<file path="src/rtl/unidade_desvio.sv">
// Branch-resolution controller: owns the condition-flags register, holds a
// branch until pending flag writes land, evaluates it and redirects/flushes.
module unidade_desvio #(
  parameter int unsigned ADDR_W       = 16,
  parameter int unsigned FLUSH_CYCLES = 2
) (
  input  logic              clk,
  input  logic              rst_n,
  input  logic              flags_we,
  input  logic [5:0]        flags_in,
  input  logic              flags_pend,
  input  logic              br_valid,
  input  logic [3:0]        br_cond,
  input  logic              br_control,
  input  logic [ADDR_W-1:0] br_target,
  output logic              br_ready,
  output logic              stall,
  output logic              pc_load,
  output logic [ADDR_W-1:0] pc_target,
  output logic              flush,
  output logic [5:0]        flags_q,
  output logic              cond_err
);

  localparam int unsigned FC_EFF = (FLUSH_CYCLES == 0) ? 1 : FLUSH_CYCLES;
  localparam int unsigned CNT_W  = $clog2(FC_EFF + 1);

  typedef enum logic [1:0] {
    S_IDLE,
    S_WAIT,
    S_EVAL,
    S_FLUSH
  } state_t;

  state_t           state, state_d;
  logic [CNT_W-1:0] cnt, cnt_d;
  logic [3:0]       cond_q;
  logic             control_q;
  logic [7:0]       flags_ext;
  logic             accept, cond_bad, flag_sel, taken;

  // br_ready is registered, so it stays low for the first edge after reset
  assign accept    = br_valid & br_ready;
  assign cond_bad  = (cond_q > 4'd5);
  assign flags_ext = {2'b00, flags_q};
  assign flag_sel  = flags_ext[cond_q[2:0]];
  assign taken     = ~cond_bad & (control_q ? flag_sel : ~flag_sel);

  always_comb begin
    state_d = state;
    cnt_d   = cnt;
    case (state)
      S_IDLE:
        if (accept) state_d = (flags_pend | flags_we) ? S_WAIT : S_EVAL;
      S_WAIT:
        if (!(flags_pend | flags_we)) state_d = S_EVAL;
      S_EVAL:
        if (taken) begin
          state_d = S_FLUSH;
          cnt_d   = CNT_W'(FC_EFF - 1);
        end else begin
          state_d = S_IDLE;
        end
      S_FLUSH:
        if (cnt == '0) state_d = S_IDLE;
        else           cnt_d   = cnt - CNT_W'(1);
      default:
        state_d = S_IDLE;
    endcase
  end

  // Outputs are registered from the next-state decode so none depend
  // combinationally on the inputs.
  always_ff @(posedge clk or negedge rst_n) begin
    if (!rst_n) begin
      state     <= S_IDLE;
      cnt       <= '0;
      flags_q   <= '0;
      cond_q    <= '0;
      control_q <= 1'b0;
      pc_target <= '0;
      br_ready  <= 1'b0;
      stall     <= 1'b0;
      flush     <= 1'b0;
      pc_load   <= 1'b0;
      cond_err  <= 1'b0;
    end else begin
      state    <= state_d;
      cnt      <= cnt_d;
      if (flags_we) flags_q <= flags_in;
      if (accept) begin
        cond_q    <= br_cond;
        control_q <= br_control;
        pc_target <= br_target;
      end
      br_ready <= (state_d == S_IDLE);
      stall    <= (state_d != S_IDLE);
      flush    <= (state_d == S_FLUSH);
      pc_load  <= (state == S_EVAL) & taken;
      cond_err <= (state == S_EVAL) & cond_bad;
    end
  end

endmodule

</file>
<file path="config.mk">
export PLATFORM = ihp-sg13g2
export DESIGN_NAME = unidade_desvio
export DESIGN_NICKNAME = d
export VERILOG_FILES = /design/src/rtl/unidade_desvio.sv
export SDC_FILE = /design/constraint.sdc
export NUM_CORES = 1
export LEC_CHECK = 0
export BUFFER_PORTS_ARGS = -buffer_cell sg13g2_buf_2
export CAP_MARGIN = 10
export CORE_MARGIN = 20
export CORE_UTILIZATION = 53
export DETAILED_ROUTE_END_ITERATION = 12
export PLACE_DENSITY = 0.89
export SLEW_MARGIN = 20
export SYNTH_ARGS = -nofsm -noshare
export SYNTH_HDL_FRONTEND = slang
export SYNTH_SLANG_ARGS = --single-unit
export TNS_END_PERCENT = 100
</file>
<file path="constraint.sdc">
create_clock -name clk -period 3.12 [get_ports clk]
set_clock_uncertainty 0.05 [all_clocks]
set_input_delay 0 -clock clk [delete_from_list [all_inputs] [get_ports clk]]
set_output_delay 0 -clock clk [all_outputs]
set_load 0.05 [all_outputs]
</file>
==> impl_metrics.py <==
metrics = {
    "run_status": {
        "run_status": "finished clean",
    },
    "timing": {
        "drv_fanout": 0,
        "slew_headroom_pct": 86.5,
        "timing.setup.tns_ns": 0,
        "finish_stage_setup_viols": 0,
        "final_hold_viol_count": 0,
        "fmax_mhz": 752,
        "fin_crit_sh_pct": 42.6,
        "rsz0062_at_grt": "false",
        "finalCriticalPeriod_ns": 1.33,
        "worst-slew-pin-transition_ns": 0.338,
        "maxSlewViolCount": 0,
    },
    "placement": {
        "placed_cell_area_sq_um": 3250,
        "hpwlAfterDp_microns": 4260,
        "globalplace.congestion": 0.572,
        "port_buffers": 58,
    },
    "floorplanning": {
        "coreArea_sq_um": 4830,
        "n_tap_cell": 0,
        "die_h_microns": 111,
        "floorplan.rows": 18,
        "top_level_ports": 59,
        "die-width_microns": 111,
        "initial_core_util_pct": 55.9,
        "die-area_sq_um": 12400,
    },
    "setup_path": {
        "timing.setup.critical_path_class": "reg2reg",
        "worstPathMaxFanout": 7,
        "setup.worst_path.start": "cond_q[2]$_DFFE_PN0P_",
        "setup_slack_of_the_most_critical_reg_to_reg_path_ns": 1.79,
        "cp_slowest_cell": "nand4_1",
        "rr_startpoint": "cond_q[2]$_DFFE_PN0P_",
        "timing.critical_path.arrival_ns": 1.38,
        "cp-end-kind": "flop",
        "timing.critical_path.cells": "mux2_1 > a22oi_1 > nand4_1 > and4_1",
        "critical_path.startpoint_type": "flop",
        "critical-path-max-stage-delay_ns": 0.36,
        "cp_data_required_time_ns": 3.17,
    },
    "global_routing": {
        "global_route.usage.total_pct": 7.31,
        "grt_antenna_before_repair": 0,
        "wire_length_of_the_first_global_routing_pass_microns": 9530,
        "gr-total-overflow": 0,
        "grt_pass1_vias": 1341,
        "grt_max_degree": 9,
    },
    "final_layout": {
        "final.fill_count": 146,
        "post_route_cells_drive_above_1_share_pct": 31.6,
        "finalNetCount": 245,
        "layout.cell_area.non_filler_sq_um": 3910,
        "area_growth_pct": 44.7,
        "layout.area.seq_sq_um": 1760,
        "antenna_cells_inserted": 0,
        "multi_input_area_sq_um": 887,
        "finish.utilization_pct": 80.9,
    },
    "synth": {
        "synth.cell_area_sq_um": 2700,
        "yosys_warnings": 1,
        "synth_most_common_cell": "dfrbpq_1",
        "synth.top_cells.by_count": "dfrbpq_1 (36), mux2_1 (29), nand2_1 (5), nand3_1 (5), nand4_1 (5)",
        "netlist_instances": 110,
        "synth.distinct_cells": 19,
        "synth.ff_latch_count": 36,
        "yosysSeqAreaShare_pct": 65.3,
        "syn_nets": 142,
        "synth_ff_type": "dfrbpq_1",
        "post-synth-top-area-cell": "dfrbpq_1",
        "synth_top_cells_by_area": "dfrbpq_1 (65%), mux2_1 (19%), nand4_1 (2.0%)",
        "netlist.area_leader.share_pct": 65.3,
        "avgSynthCellArea_sq_um": 24.6,
    },
    "power_and_ir_drop": {
        "power_density_nw_per_um2": 447,
        "max_vdd_drop_mv": 2.14,
        "power.static_leakage_nw": 100,
    },
    "clocking": {
        "cts_buffer_depth": 2,
        "numCtsBuffers": 9,
        "worst_skew_pair.late_latency_ns": 0.21,
        "cts_resized": 0,
        "tritoncts": "built",
        "cts.sink_count": 36,
        "clock_tree.root_cell": "buf_4",
        "clock_input_transition_at_the_sequential_cells_of_the_worst_setup_and_hold_paths_ns": 0.04,
        "cts-htree-levels": 3,
    },
    "worst_hold_path": {
        "worstHoldStart": "flags_we",
        "worst_hold_path_type": "in2reg",
    },
    "routing": {
        "metal2_length_microns": 3290,
        "drt_pass1_iterations": 4,
        "drt.antenna.violating_nets": 0,
        "drt_wirelength_microns": 6310,
        "drt_iter0_markers": 86,
        "vias_per_cell": 5.89,
        "remaining_drc_errors": 0,
        "detailroute.wirelength.metal4_microns": 313,
        "dr_wl_metal3_microns": 2670,
        "wire_per_inst_microns": 29.3,
        "detailroute.via_count": 1266,
        "top_layer_used": "Metal5",
    },
    "flow_run": {
        "cap_viol_max_count": 0,
    },
}
[flip-flops by register name, summed over array words and instances (netlist names), 2 cells and up]
register and flops:
state 2, cond_q 4, flags_q 6, pc_target 16
cnt 2
[timing repair]
item | 4_1_cts | 5_1_grt
setup buffers | 0 | 0
hold buffers | 31 | 0
endpoints found under the setup margin | 0 | 0
hold endpoints to repair | 31 | 0
[cell usage in the layout, fill, tap and decap left out, types with 2 or more instances in the layout]
cell type,instances
dlygate4sd3_1,31
a21oi_1,4
nor2b_1,3
inv_1,8
buf_1,7
nand2_1,5
nor2_1,4
dfrbpq_1,36
buf_4,9
nand3_1,5
mux2_1,29
nand4_1,5
a21o_1,2
buf_2,58
and2_1,2
[cell families (layout without fill, tap and decap cells)]
group,count (synthesis),in the layout,synth area share (%)
muxes,30,30,20.2
AOI/OAI and AO/OA,8,8,3.02
and+or+nand+nor,28,28,9.60
DFF,36,36,65.3
buffers and inverters,8,113,1.88
[report_power, final]
group	total, mW	internal [mW]	switching, mW
sequential	0.942	0.863	0.0789
combinational	0.591	0.236	0.355
clock	0.212	0.109	0.103
total	1.75	1.21	0.537
[layer usage]
layer	GRT usage [%]	vias to the layer above
Metal3	10.9	46
Metal1	-	628
Metal2	19.2	590
Metal5	0	-
Metal4	0.236	2
[area by class of cell]
cell class                      count  area share (%)
Sequential cell                    36            45.1
Timing Repair Buffer               96            27.7
Multi-Input combinational cell     66            22.7
Clock buffer                        9            3.34
Clock inverter                      4           0.557
Inverter                            4           0.557
[path summary, 6_finish.rpt]
kind | endpoint | cells past startpoint
setup / recovery | cnt[1]$_DFFE_PN0P_ | 4
hold / removal | flags_q[5]$_DFFE_PN0P_ | 2
setup reg to reg | cnt[1]$_DFFE_PN0P_ | 4
hold reg to reg | pc_target[1]$_DFFE_PN0P_ | 1
max in group asynchronous | pc_target[4]$_DFFE_PN0P_ | 4
min in group asynchronous | flags_q[3]$_DFFE_PN0P_ | 2
[metrics by stage]
| step | hold WS, ns | setup slack, ns | power [mW] | std cells |
|---|---|---|---|---|
| after global routing | 0.00793 | 1.71 | 1.81 | 215 |
| final | 0.0179 | 1.79 | 1.75 | 215 |
| after CTS | 0.000417 | 1.84 | 1.74 | 215 |
| after floorplan | 0.0470 | 1.96 | 1.33 | 110 |
| after detailed placement | 0.143 | 1.86 | 1.50 | 171 |
| after global placement | 0.138 | 1.95 | 1.48 | 171 |
[critical path, delay by kind of cell, from the launching register on]
family             cells  cell delay, ns
AOI/OAI and AO/OA      1            0.17
muxes                  1            0.20
and+or+nand+nor        2            0.55
DFF                    1            0.25
Note: power is estimated with default switching activity, not from simulation.
